--- config.mk ---
export PLATFORM = asap7
export DESIGN_NAME = srm_sequencer
export DESIGN_NICKNAME = d
export VERILOG_FILES = /design/src/rtl/srm_pkg.sv /design/src/rtl/srm_int_sync.sv /design/src/rtl/srm_sequencer.sv
export SDC_FILE = /design/constraint.sdc
export NUM_CORES = 1
export LEC_CHECK = 0
export BUFFER_PORTS_ARGS = -buffer_cell BUFx4_ASAP7_75t_R
export CELL_PAD_IN_SITES_DETAIL_PLACEMENT = 1
export CELL_PAD_IN_SITES_GLOBAL_PLACEMENT = 2
export CORE_UTILIZATION = 33
export CORNER = WC
export CTS_BUF_LIST = BUFx16f_ASAP7_75t_R
export DETAILED_ROUTE_END_ITERATION = 16
export PLACE_DENSITY = 0.82
export SKIP_LAST_GASP = 1
export SLEW_MARGIN = 20
export SYNTH_ARGS = -nofsm -noshare
export SYNTH_HDL_FRONTEND = slang
export SYNTH_SLANG_ARGS = --single-unit
export TNS_END_PERCENT = 10
--- constraint.sdc ---
# times in ps, capacitances in fF
create_clock -name clk -period 460 [get_ports clk]
set_input_delay 23 -clock clk [delete_from_list [all_inputs] [get_ports clk]]
set_output_delay 23 -clock clk [all_outputs]
set_load 2 [all_outputs]
--- src/rtl/srm_pkg.sv ---
// Shared definitions for the SRM control sequencer: state codes and control-word bit positions.
// Latency: none (declarations only).
// Backpressure: none (declarations only).
package srm_pkg;

  localparam int CTL_W = 15;

  // Control-word bit positions as produced by the instruction decoder
  localparam int CTL_C_WE    = 0;
  localparam int CTL_PC_JMP  = 2;
  localparam int CTL_SR_WE   = 3;
  localparam int CTL_MEM_WE  = 4;
  localparam int CTL_MEM_REQ = 14;

  // Sequencer states
  typedef logic [2:0] state_t;
  localparam state_t ST_IDLE   = 3'd0;
  localparam state_t ST_FETCH  = 3'd1;
  localparam state_t ST_DECODE = 3'd2;
  localparam state_t ST_MEM    = 3'd3;
  localparam state_t ST_EXEC   = 3'd4;

  // An instruction needs a data phase when it either reads or writes memory
  function automatic logic needs_mem(input logic [CTL_W-1:0] ctl);
    return ctl[CTL_MEM_REQ] | ctl[CTL_MEM_WE];
  endfunction

endpackage

--- src/rtl/srm_int_sync.sv ---
// Interrupt synchroniser: SYNC_STAGES flop chain feeding a sticky pending flag with a clear input.
// Latency: SYNC_STAGES+1 cycles from a stable input level to pending=1.
// Backpressure: none; pending holds until clr, which wins over a same-cycle set.
module srm_int_sync #(
  parameter int SYNC_STAGES = 2
) (
  input  logic clk,
  input  logic rst_n,
  input  logic async_in,
  input  logic clr,
  output logic pending
);

  logic [SYNC_STAGES-1:0] sync_q;

  // Metastability chain: bring the asynchronous level into the clock domain
  always_ff @(posedge clk or negedge rst_n) begin
    if (!rst_n) begin
      sync_q <= '0;
    end else begin
      sync_q[0] <= async_in;
      for (int i = 1; i < SYNC_STAGES; i++) begin
        sync_q[i] <= sync_q[i-1];
      end
    end
  end

  // Sticky pending flag; a clear is taken first so a still-high level re-arms it one cycle later
  always_ff @(posedge clk or negedge rst_n) begin
    if (!rst_n) begin
      pending <= 1'b0;
    end else if (clr) begin
      pending <= 1'b0;
    end else if (sync_q[SYNC_STAGES-1]) begin
      pending <= 1'b1;
    end
  end

endmodule

--- src/rtl/srm_sequencer.sv ---
// SRM control sequencer: IDLE -> FETCH -> DECODE -> [MEM] -> EXEC with a one-cycle commit strobe.
// Latency: 3 cycles minimum per non-memory instruction, 4 minimum with a data phase.
// Backpressure: FETCH and MEM hold mem_req until mem_ack; acks in other states are ignored.
module srm_sequencer #(
  parameter int IR_W        = 16,
  parameter int CTL_W       = srm_pkg::CTL_W,
  parameter int SYNC_STAGES = 2
) (
  input  logic             clk,
  input  logic             rst_n,
  input  logic             run,
  input  logic             int_en,
  input  logic             hw_int_async,
  input  logic             mem_ack,
  input  logic [IR_W-1:0]  mem_rdata,
  input  logic [CTL_W-1:0] ctl_in,
  output logic             mem_req,
  output logic             mem_fetch,
  output logic             mem_we,
  output logic [IR_W-1:0]  ir,
  output logic             dec_en,
  output logic             dec_int,
  output logic [CTL_W-1:0] ctl_q,
  output logic [IR_W-1:0]  load_data,
  output logic             commit,
  output logic             int_ack,
  output logic             busy
);

  import srm_pkg::*;

  state_t state;
  state_t state_nxt;
  logic   int_pending;
  logic   int_taken;

  srm_int_sync #(
    .SYNC_STAGES (SYNC_STAGES)
  ) u_int_sync (
    .clk      (clk),
    .rst_n    (rst_n),
    .async_in (hw_int_async),
    .clr      (int_ack),
    .pending  (int_pending)
  );

  // Next-state selection; FETCH and MEM wait on the memory handshake, run is only sampled in IDLE/EXEC
  always_comb begin
    state_nxt = state;
    case (state)
      ST_IDLE:   if (run) state_nxt = ST_FETCH;
      ST_FETCH:  if (mem_ack) state_nxt = ST_DECODE;
      ST_DECODE: state_nxt = needs_mem(ctl_in) ? ST_MEM : ST_EXEC;
      ST_MEM:    if (mem_ack) state_nxt = ST_EXEC;
      ST_EXEC:   state_nxt = run ? ST_FETCH : ST_IDLE;
      default:   state_nxt = ST_IDLE;
    endcase
  end

  // State register; reset abandons any outstanding request immediately
  always_ff @(posedge clk or negedge rst_n) begin
    if (!rst_n) begin
      state <= ST_IDLE;
    end else begin
      state <= state_nxt;
    end
  end

  // Captures: IR on fetch ack, control word and interrupt decision in DECODE, read data on load ack
  always_ff @(posedge clk or negedge rst_n) begin
    if (!rst_n) begin
      ir        <= '0;
      ctl_q     <= '0;
      load_data <= '0;
      int_taken <= 1'b0;
    end else begin
      if (state == ST_FETCH && mem_ack) begin
        ir <= mem_rdata;
      end
      if (state == ST_DECODE) begin
        ctl_q     <= ctl_in;
        int_taken <= dec_int;
      end
      if (state == ST_MEM && mem_ack && !ctl_q[CTL_MEM_WE]) begin
        load_data <= mem_rdata;
      end
    end
  end

  // Strobes are pure functions of state so an asynchronous reset drops them at once
  assign mem_req   = (state == ST_FETCH) || (state == ST_MEM);
  assign mem_fetch = (state == ST_FETCH);
  assign mem_we    = (state == ST_MEM) && ctl_q[CTL_MEM_WE];
  assign dec_en    = (state == ST_DECODE);
  assign dec_int   = (state == ST_DECODE) && int_pending && int_en;
  assign commit    = (state == ST_EXEC);
  assign int_ack   = (state == ST_EXEC) && int_taken;
  assign busy      = (state != ST_IDLE);

endmodule

; Word level (Yosys, flattened, before mapping)
; Index checks and enable logic that the tools add are counted.
[op_classes]
n_reduce_logical = 13
n_eq_ne = 7
bitwise_logic = 1
multipliers = 0
magnitude_cmp = 0
div = 0
n_shift = 0
addsub = 0
n_mux = 8
[op_table]
columns = cell, count
row1 = 3-bit case mux with 5 select lines, 1
row2 = 3-bit two-way mux, 4
row3 = 1-bit logical AND, 7
row4 = "3-bit by 2-bit equality test with 1-bit output, second input constant", 2
row5 = "2-bit != test, second input constant", 3
row6 = "3-bit by 1-bit equality test with 1-bit output, second input constant", 1
row7 = "3-bit equality test, second input constant", 1
row8 = 3-bit zero test, 1
row9 = 1-bit two-way mux, 3
row10 = 3-bit AND reduction, 1
row11 = 3-bit nonzero test, 1
row12 = 2-bit nonzero test, 1
row13 = 1-bit zero test, 1
row14 = 1-bit logical OR, 1
row15 = 1-bit bitwise OR, 1
[totals]
memories = 0
latchBits = 0
output_inout_bits = 55
wordCells = 36
romBits = 0
inputBits = 37
regBits = 54
ramBits = 0

; Depth between registers and ports, before layout
; Gate-level depths: netlist of run 1.
[depth]
depth_word = 3
depth_mapped = 8
ltp_nobuf = 5

; Modules after synthesis
; Synthesis of run 1 repeated with hierarchy kept, for this count alone.
[unflattened]
cells_unflattened = 254
area_unflattened_um2 = 37.471
[modules_own_cells]
columns = module, n_inst, cells_per_inst, seq_area_each_um2, area_per_inst_um2
row1 = srm_sequencer, 1, 247, 19.333, 36.086
row2 = srm_int_sync, 1, 7, 1.137, 1.385

; Worst setup path before layout of run 1
; OpenSTA, ideal clock, no wires.
[synth_path]
path_type = flip-flop to flip-flop
startpoint = register state[2]
endpoint = register load_data[10]
slack_ps = 103.3
t_arrival_ps = 322.7
setup_ps = 34.0
period_less_slack_ps = 356.7
n_path_buf = 2
stages_incl_launch_ff = 7
cell_sequence = DFFASRHQNx1 > INVx2 > OR5x1 > BUFx6f > BUFx12f > NAND2x1 > OA21x2
[synth_between]
elab_chain_cells = 3
[synth_lines]
columns = element, line
row1 = "start, declared", srm_sequencer.sv:32  ; state_t state;
row2 = "start signal, assigned", srm_sequencer.sv:65  ; state <= state_nxt;
row3 = 3-bit by 2-bit equality test with 1-bit output, srm_sequencer.sv:84  ; if (state == ST_MEM && mem_ack && !ctl_q[CTL_MEM_WE]) begin
row4 = 1-bit logical AND (2 in a row), srm_sequencer.sv:84
row5 = "end signal, assigned", srm_sequencer.sv:85  ; load_data <= mem_rdata;
row6 = "end, declared", srm_sequencer.sv:24  ; output logic [IR_W-1:0] load_data,
; Every way passes these cells.
; A chain may end at the register's enable or synchronous reset.

; Worst setup path after layout of run 1
[layout_path]
startpoint = register state[0]
endpoint = output port dec_int
[layout_between]
elab_chain_cells = 3
[layout_lines]
columns = element, line
row1 = 3-bit by 2-bit equality test with 1-bit output, srm_sequencer.sv:95  ; assign dec_int = (state == ST_DECODE) && int_pending && int_en;
row2 = 1-bit logical AND (2 in a row), srm_sequencer.sv:95
row3 = "end, declared", srm_sequencer.sv:22  ; output logic dec_int,
; Every way passes these cells.

==> impl_metrics.ini, run 1 <==
[detailed_routing]
drt-total-wl_um = 738
detail-route-antenna-nets = 0
dr_wl_m3_um = 322
route.vias.total = 2455
wl_m4_um = 119
wl_per_cell_um = 1.61
wl_m2_um = 264
drt_drc_violations_left = 0
drtIter0Drc = 57
first_pass_iters = 3
vias_per_cell = 5.35

[synth]
synth_area_leaders = DFFASRHQNx1 56%, INVx1 6.4%, OA21x2 5.4%, AO21x1 5.3%, NAND2x1 4.1%
postSynthCellCount = 239
ys.flop_type = DFFASRHQNx1
synth_commonest_cells = 54 x DFFASRHQNx1, 53 x INVx1, 22 x AO21x1
synth_top_area_cell = DFFASRHQNx1
synth_top_cell_area_share_pct = 56.5
syn_area_um2 = 36.2
ys_warn_count = 1
synth_cell_types = 26
synth-seq-cells = 54
async_flop_share_pct = 100
avgSynthCellArea_um2 = 0.152
post-synth-top-count-cell = DFFASRHQNx1
synth.yosys.seq_area_share_pct = 56.5

[placement]
place_congestion = 0.514
hpwl_um = 558
port_buffers = 91
dpl.cell_count = 450

[layout]
post-route-util_pct = 47.2
final_cells = 459
fin_nets = 419
antenna_cells = 0
area_growth_pct = 39.2
final_layout_size_suffix_gt1_share_pct = 40.7

[clocking]
clock_sinks = 54
clkTransAtPathRegs_ps = 18
htree_levels = 2
cts_tree = done
root_buffer = BUFx16f
cts_hold_repair.buffers = 1
cts_buffer_depth = 2
worstSkewPairLatency_ps = 57
cts_resized = 0
numCtsBuffers = 5
postCtsSetupRepairBufs = 0

[floorplan]
row_count = 38
dieArea_um2 = 156
ios = 92
start_util_pct = 33.9
die_y_um = 12.5
die_w_um = 12.5
core-area_um2 = 107

[worst_setup_path]
rr_worst_depth = 5
worstPathMaxFanout = 16
required_ps = 437
start_kind = flop
crit_path_end_kind = primary output
rr_startpoint = state[2]
worstSetupPathType = flop to primary output
r2r_slack_ps = 54
cp.arrival_ps = 415
regToRegEndpoint = load_data[12]

[timing]
tns_ps = 0
maxSlewViolCount = 0
fin_skew_ps = 3.44
hold_viol_final = 0
fin_crit_sh_pct = 95.3
worst_slew_pin_slew_ps = 195
slew-limit-headroom_pct = 39.2
setup_viol = 0
rsz0062_at_grt = false
min_period_ps = 438
fmaxAchievable_mhz = 2280

[outcome]
status = finished, final reports clean

[pwr]
p_per_area_nw_per_um2 = 11900
peakVddDrop_mv = 4.03
leakagePower_nw = 534

[worst_hold_path]
hold_path.class = input port to flop
min_to = u_int_sync.sync_q[0]
min_from = hw_int_async
min_path_cells = 2

[global_routing]
grt.total_usage_pct = 6.19
grt.overflow.total = 0
first_global_vias = 2581
grt_pass1_wl_um = 1220
grt_max_degree = 55

[job]
maxCapViolCount = 0
==> layout make-up <==
cell class / count / area, um^2
fillers: 703 / 56.5
tie cells: 54 / 2.36
clock inverters: 3 / 0.204
flip-flops and latches: 54 / 20.5
well taps: 76 / 2.22
clock buffers: 5 / 1.60
multi-input cells: 114 / 11.3
repair buffers: 96 / 9.71
inverters: 57 / 2.60
==> registers in the layout, indices dropped and copies added, names as in the netlist <==
register and count:
state 3, load_data 16, int_taken 1, u_int_sync.sync_q 2, u_int_sync.pending 1, ctl_q 15
ir 16
==> metrics by stage <==
stage	hold slack, ps	total power [W]	area (um^2)	setup WS, ps
global route	1.79	0.000627	50.4	10.2
global placement	41.7	0.000502	48.6	69.2
detailed placement	42.0	0.000505	48.6	59.9
finish	4.64	0.000601	50.4	21.7
CTS	3.54	0.000608	50.4	22.3
floorplan	-5.25	0.000403	38.5	103
==> critical path: stages, from the launching register on <==
cell and delay, ps:
DFFASRHQNx1 130, INVx2 34, OR3x1 68, INVx5 39, AND3x4 48, BUFx4 37
==> how the worst max path moves through the flow <==
stage,start,end,slack (ps),cells past startpoint
5_1_grt,state[0],dec_int,10,5
6_report,state[0],dec_int,22,5
4_1_cts,state[0],dec_int,22,5
3_5_place_dp,state[2],load_data[10],60,5
3_3_place_gp,state[0],ctl_q[7],69,5
2_1_floorplan,state[2],load_data[10],103,6
==> cell usage in the layout, fill, tap and decap left out, drive strengths merged <==
| cell | Yosys | layout |
|---|---|---|
| BUF | 13 | 101 |
| INV | 57 | 60 |
| DFFASRHQN | 54 | 54 |
| TIEHI | 1 | 54 |
| AO21 | 32 | 32 |
| OA21 | 19 | 19 |
| NAND2 | 17 | 17 |
| AND2 | 17 | 17 |
| NOR2 | 16 | 16 |
| AND3 | 4 | 4 |
| OR5 | 2 | 2 |
| OR3 | 1 | 1 |
| OR4 | 1 | 1 |
| OR2 | 1 | 1 |
| AND4 | 1 | 1 |
| AO32 | 1 | 1 |
| AOI21 | 1 | 1 |
| NOR3 | 1 | 1 |
==> routing by layer <==
metal | share of wire [%] | track usage (%) | up-vias
M6 | 0 | 0 | 0
M3 | 44 | 11.9 | 152
M2 | 36 | 12.0 | 1319
M1 | - | - | 948
M7 | 0 | 0 | -
M5 | 4.2 | 1.92 | 0
M4 | 16 | 4.76 | 36
==> cells by family after synthesis <==
family / count (synthesis) / share of synthesized area (%)
AOI/OAI and AO/OA: 53 / 14.1
buffers and inverters: 70 / 12.3
DFF: 54 / 56.5
other: 1 / 0.121
and+or+nand+nor: 61 / 17.0
==> report_power, final <==
part | switching, W | internal (W) | total, W
Combinational | 0.000121 | 0.000165 | 0.000286
Sequential | 0.0000326 | 0.000181 | 0.000214
Clock | 0.0000401 | 0.0000606 | 0.000101
Total | 0.000194 | 0.000407 | 0.000601
Note: power is estimated with default switching activity, not from simulation.
==> inputs of run 2 (changes only) <==
==> constraint.sdc (replaced) <==
# times in ps, capacitances in fF
create_clock -name clk -period 460 [get_ports clk]
set_input_delay 92 -clock clk [delete_from_list [all_inputs] [get_ports clk]]
set_output_delay 92 -clock clk [all_outputs]
set_load 2 [all_outputs]
==> run 2 against run 1 <==
Compared with the run above:
- die area is the same
- clock skew hardly changed
- non-clock buffer count up 4
- sequential cell count unchanged
- critical path depth is the same
- hold slack gained 44 ps
- combinational power up 2%
==> impl_metrics.ini, run 2 (synthesis gave the netlist of run 1 again) <==
[timing]
fin_crit_sh_pct = 94.7
setup_viol = 0
worst_slew_pin_slew_ps = 191
final.setup.worst_slack_ps = 24.4
slew-limit-headroom_pct = 40.3
maxSlewViolCount = 0
tns_ps = 0
rsz0062_at_grt = false
fmaxAchievable_mhz = 2300
hold_viol_final = 0
fin_skew_ps = 3.39
min_period_ps = 436

[worst_setup_path]
cp.arrival_ps = 344
worstSetupPathType = flop to primary output
cp_slowest_stage_delay_ps = 98
crit_buf_inv = 3
crit_path_end_kind = primary output
required_ps = 368
worstPathMaxFanout = 6
start_kind = flop
crit_family = flip-flops
cp_slowest_cell = DFFASRHQNx1
cp_cell_sequence = INVx2 -> OR3x1 -> INVx5 -> AND3x4 -> BUFx4

[layout]
top_regs = ir: 16 flops, load_data: 16 flops, ctl_q: 15 flops
final_cell_mix = 91 x BUFx4, 54 x DFFASRHQNx1, 54 x TIEHIx1, 53 x INVx1, 22 x AO21x1
multi_input_area_um2 = 11.3
post-route-util_pct = 47.5
final_layout_size_suffix_gt1_share_pct = 41.6
n_fill_cell = 723
fin_nets = 423
antenna_cells = 0
final_common_cell = BUFx4
seq_area_um2 = 20.5
area_growth_pct = 40.2

[pwr]
p_total_w = 0.000605
peakVddDrop_mv = 3.90
leakagePower_nw = 543
p_per_area_nw_per_um2 = 11900

[global_routing]
grt.overflow.total = 0
grtUsagem2_pct = 12.2
grt_use_m3_pct = 11.9
grt-busiest-layer = M2
first_global_vias = 2542
grt_pass1_wl_um = 1200
grtUsagem4_pct = 3.82
grt_max_degree = 55
grt.total_usage_pct = 5.97

[clocking]
cts_hold_repair.buffers = 0
clkTransAtPathRegs_ps = 18
cts_tree = done
clock_sinks = 54
htree_levels = 2
root_buffer = BUFx16f
worstSkewPairLatency_ps = 56
cts_buffer_depth = 2
numCtsBuffers = 5

[detailed_routing]
drt_drc_violations_left = 0
route.vias.total = 2468
drt-total-wl_um = 733
first_pass_iters = 3
wl_per_cell_um = 1.58
vias_per_cell = 5.33
drtIter0Drc = 24
detail-route-antenna-nets = 0

[floorplan]
row_count = 38
start_util_pct = 33.9
dieArea_um2 = 156
die_y_um = 12.5
core-area_um2 = 107
ios = 92
die_w_um = 12.5

[placement]
place_congestion = 0.521
port_buffers = 91
hpwl_um = 560
dp_slack_ps = 54.3

[job]
maxCapViolCount = 0

[outcome]
status = finished, final reports clean

[worst_hold_path]
hold_path.class = input port to flop
-- run 2: repair_timing --
action,in CTS,in global routing
resized for setup,0,0
hold endpoints to repair,0,0
endpoints found under the setup margin,1,0
setup buffers,3,0
-- run 2: final timing paths --
kind / startpoint / end / slack [ps] / cells after the start
min reg2reg: u_int_sync.sync_q[0] / u_int_sync.sync_q[1] / 68 / 1
max in group asynchronous: rst_n / u_int_sync.sync_q[0] / 338 / 1
min: hw_int_async / u_int_sync.sync_q[0] / 48 / 1
min in group asynchronous: rst_n / load_data[2] / 79 / 1
max: state[2] / dec_int / 24 / 5
max reg2reg: state[0] / load_data[11] / 54 / 5
-- run 2: area by class of cell --
cell class | count | share of cell area, %
flip-flops and latches | 54 | 40.3
tie cells | 54 | 4.65
multi-input cells | 114 | 22.2
clock buffers | 5 | 3.16
repair buffers | 100 | 19.8
well taps | 76 | 4.36
clock inverters | 3 | 0.431
inverters | 57 | 5.11
-- run 2: stage by stage --
step	instance area [um^2]	instances	hold WS, ps
after floorplan	38.5	292	63.8
after global placement	48.7	452	67.2
after detailed placement	48.7	452	69.2
after CTS	50.8	463	47.3
after global routing	50.8	463	46.2
final	50.8	463	48.3
-- run 2: report_power, final --
part / total (W) / internal [W] / switching (W)
clock network: 0.000101 / 0.0000607 / 0.0000402
registers: 0.000210 / 0.000181 / 0.0000288
logic: 0.000293 / 0.000168 / 0.000125
total: 0.000605 / 0.000410 / 0.000194
-- run 2: metal layers --
layer  wire (um)  vias to the layer above
M1             -                      956
M2           283                     1340
M3           318                      137
M4           103                       35
M5            28                        0
M6             0                        0
M7             0                        -
==> inputs of run 3 (changes only) <==
ABC_AREA = 1   (was default)
CORE_UTILIZATION = 34   (was 33)
PLACE_DENSITY = 0.83   (was 0.82)
==> run 3 against run 2 <==
Compared with the run above:
- utilization about the same
- area after synthesis up 11%
- register-to-register slack better by 4 ps
- clock skew down 0.21 ps
- hold slack worse by 0.20 ps
- design area up 9.6%
- clock power about the same
- sequential share of layout area down 3.5 points
- combinational power up 22%
- sequential cell count unchanged
- via count up 8.7%
- wire length up 8.0%
- highest routed layer unchanged
==> impl_metrics.ini, run 3 <==
[outcome]
status = finished, final reports clean

[layout]
final_common_cell = BUFx4
area_growth_pct = 38.0
multi_input_area_um2 = 15.6
final_cell_mix = 91 x BUFx4, 54 x INVx1, 54 x DFFASRHQNx1, 54 x TIEHIx1, 31 x AO21x1
fin_nets = 452
seq_area_um2 = 20.5
post-route-util_pct = 47.5
final_layout_size_suffix_gt1_share_pct = 32.0
top_regs = ir: 16 flops, load_data: 16 flops, ctl_q: 15 flops
antenna_cells = 0
n_fill_cell = 757

[pwr]
p_int_w = 0.000420
p_per_area_nw_per_um2 = 12200
peakVddDrop_mv = 5.01
p_sw_share_pct = 38.2
leakagePower_nw = 545
clkPwrFrac_pct = 14.7
p_switching_w = 0.000260
power_frac_comb_pct = 52.6
seqPwrFrac_pct = 32.7
p_total_w = 0.000681

[worst_setup_path]
rr_worst_depth = 7
start_kind = flop
cp.arrival_ps = 360
worstPathMaxFanout = 6
r2r_slack_ps = 58
cp_slowest_cell = DFFASRHQNx1
required_ps = 368
worstSetupPathType = flop to primary output
cp_cell_sequence = BUFx2 -> INVx1 -> NOR2x1 -> AND3x1 -> BUFx4
regToRegEndpoint = load_data[2]
rr_startpoint = state[1]
crit_path_end_kind = primary output
crit_buf_inv = 3
cp_slowest_stage_delay_ps = 99
crit_family = buffers and inverters

[clocking]
root_buffer = BUFx16f
cts_hold_repair.buffers = 0
htree_levels = 2
cts_tree = done
worstSkewPairLatency_ps = 56
clkTransAtPathRegs_ps = 18
cts_buffer_depth = 2
clock_sinks = 54
numCtsBuffers = 5

[synth]
synth_comb_area_leader = simple AND/OR/NAND/NOR gates
synth_area_leaders = DFFASRHQNx1 51%, NAND3x1 7.2%, AO21x1 6.7%, INVx1 5.9%, OAI21x1 5.8%
ys_warn_count = 1
synth-seq-cells = 54
yosys.area_share.simple_pct = 25.0
postSynthCellCount = 266
ys.flop_type = DFFASRHQNx1
synth_top_area_cell = DFFASRHQNx1
synth_top_cell_area_share_pct = 50.8
async_flop_share_pct = 100
avgSynthCellArea_um2 = 0.152
synth_commonest_cells = 54 x DFFASRHQNx1, 54 x INVx1, 31 x AO21x1
synth.yosys.seq_area_share_pct = 50.8
synth_compound_area_share_pct = 13.7
yosys.area_share.xor_xnor_pct = 0
syn_area_um2 = 40.3
synth_cell_types = 21
synthAdderAreaFrac_pct = 0

[worst_hold_path]
min_from = hw_int_async
min_to = u_int_sync.sync_q[0]
min_path_cells = 1
hold_path.class = input port to flop

[detailed_routing]
first_pass_iters = 3
drt_drc_violations_left = 0
route.vias.total = 2682
drt-total-wl_um = 792
detail-route-antenna-nets = 0
vias_per_cell = 5.41
wl_per_cell_um = 1.60
drtIter0Drc = 52

[timing]
maxSlewViolCount = 0
worst_slew_pin_slew_ps = 191
tns_ps = 0
fin_skew_ps = 3.18
slew-limit-headroom_pct = 40.3
rsz0062_at_grt = true
min_period_ps = 452
holdWs_ps = 48.1
fmaxAchievable_mhz = 2210
fin_crit_sh_pct = 98.2
hold_viol_final = 0
setup_viol = 0

[global_routing]
first_global_vias = 2726
grt_max_degree = 55
grt_pass1_wl_um = 1280
grt.total_usage_pct = 5.92
grt.overflow.total = 0

[floorplan]
die_w_um = 12.9
die_y_um = 12.9
dieArea_um2 = 166
row_count = 40
ios = 92
start_util_pct = 34.4
core-area_um2 = 117

[placement]
port_buffers = 91
place_congestion = 0.510
hpwl_um = 629

[job]
maxCapViolCount = 0
run 3: worst max-delay path by stage:
stage / start / to / slack, ps / cells after the start
after global placement: state[0] / dec_en / 69 / 4
after floorplan: state[1] / dec_int / 45 / 6
after global routing: state[1] / dec_en / -5 / 5
after detailed placement: state[0] / dec_en / 63 / 4
after CTS: state[1] / dec_en / 4 / 5
final: state[2] / mem_we / 8 / 5
run 3: stage by stage:
stage                     std cells  cell area (um^2)  setup WS (ps)
after CTS                       493              55.4           4.20
after global routing            496              55.7          -4.82
final                           496              55.7           8.44
after detailed placement        484              53.5           63.0
after floorplan                 319              42.6           45.5
after global placement          484              53.5           68.7
run 3: timing repair:
action,CTS,global route
resized for setup,0,1
pin swaps,0,1
gates cloned,0,0
hold endpoints to repair,0,0
endpoints found under the setup margin,1,3
setup buffers,1,3
run 3: logic make-up (layout without fill, tap and decap cells):
family | count (synthesis) | count (layout)
and+or+nand+nor | 86 | 86
DFF | 54 | 54
other | 1 | 54
buffers and inverters | 70 | 167
AOI/OAI and AO/OA | 55 | 55
run 3: layout make-up:
cell class / count / area share (%)
flip-flops and latches: 54 / 36.8
inverters: 56 / 4.51
multi-input cells: 141 / 28.1
clock buffers: 5 / 2.88
well taps: 80 / 4.19
tie cells: 54 / 4.24
clock inverters: 3 / 0.367
repair buffers: 103 / 18.9
run 3: power groups by stage:
stage                     Clock, W  Combinational (W)  Sequential, W
after floorplan                  0           0.000247       0.000220
after global placement           0           0.000353       0.000225
after detailed placement         0           0.000358       0.000226
after CTS                 0.000102           0.000360       0.000224
after global routing      0.000106           0.000378       0.000227
final                     0.000100           0.000358       0.000223
run 3: layer usage:
layer | wire length [um] | up-vias | global-route usage [%]
M2 | 282 | 1445 | 12.0
M5 | 54 | 0 | 2.78
M7 | 0 | - | 0
M1 | - | 1046 | -
M3 | 394 | 121 | 12.1
M6 | 0 | 0 | 0
M4 | 60 | 70 | 2.24
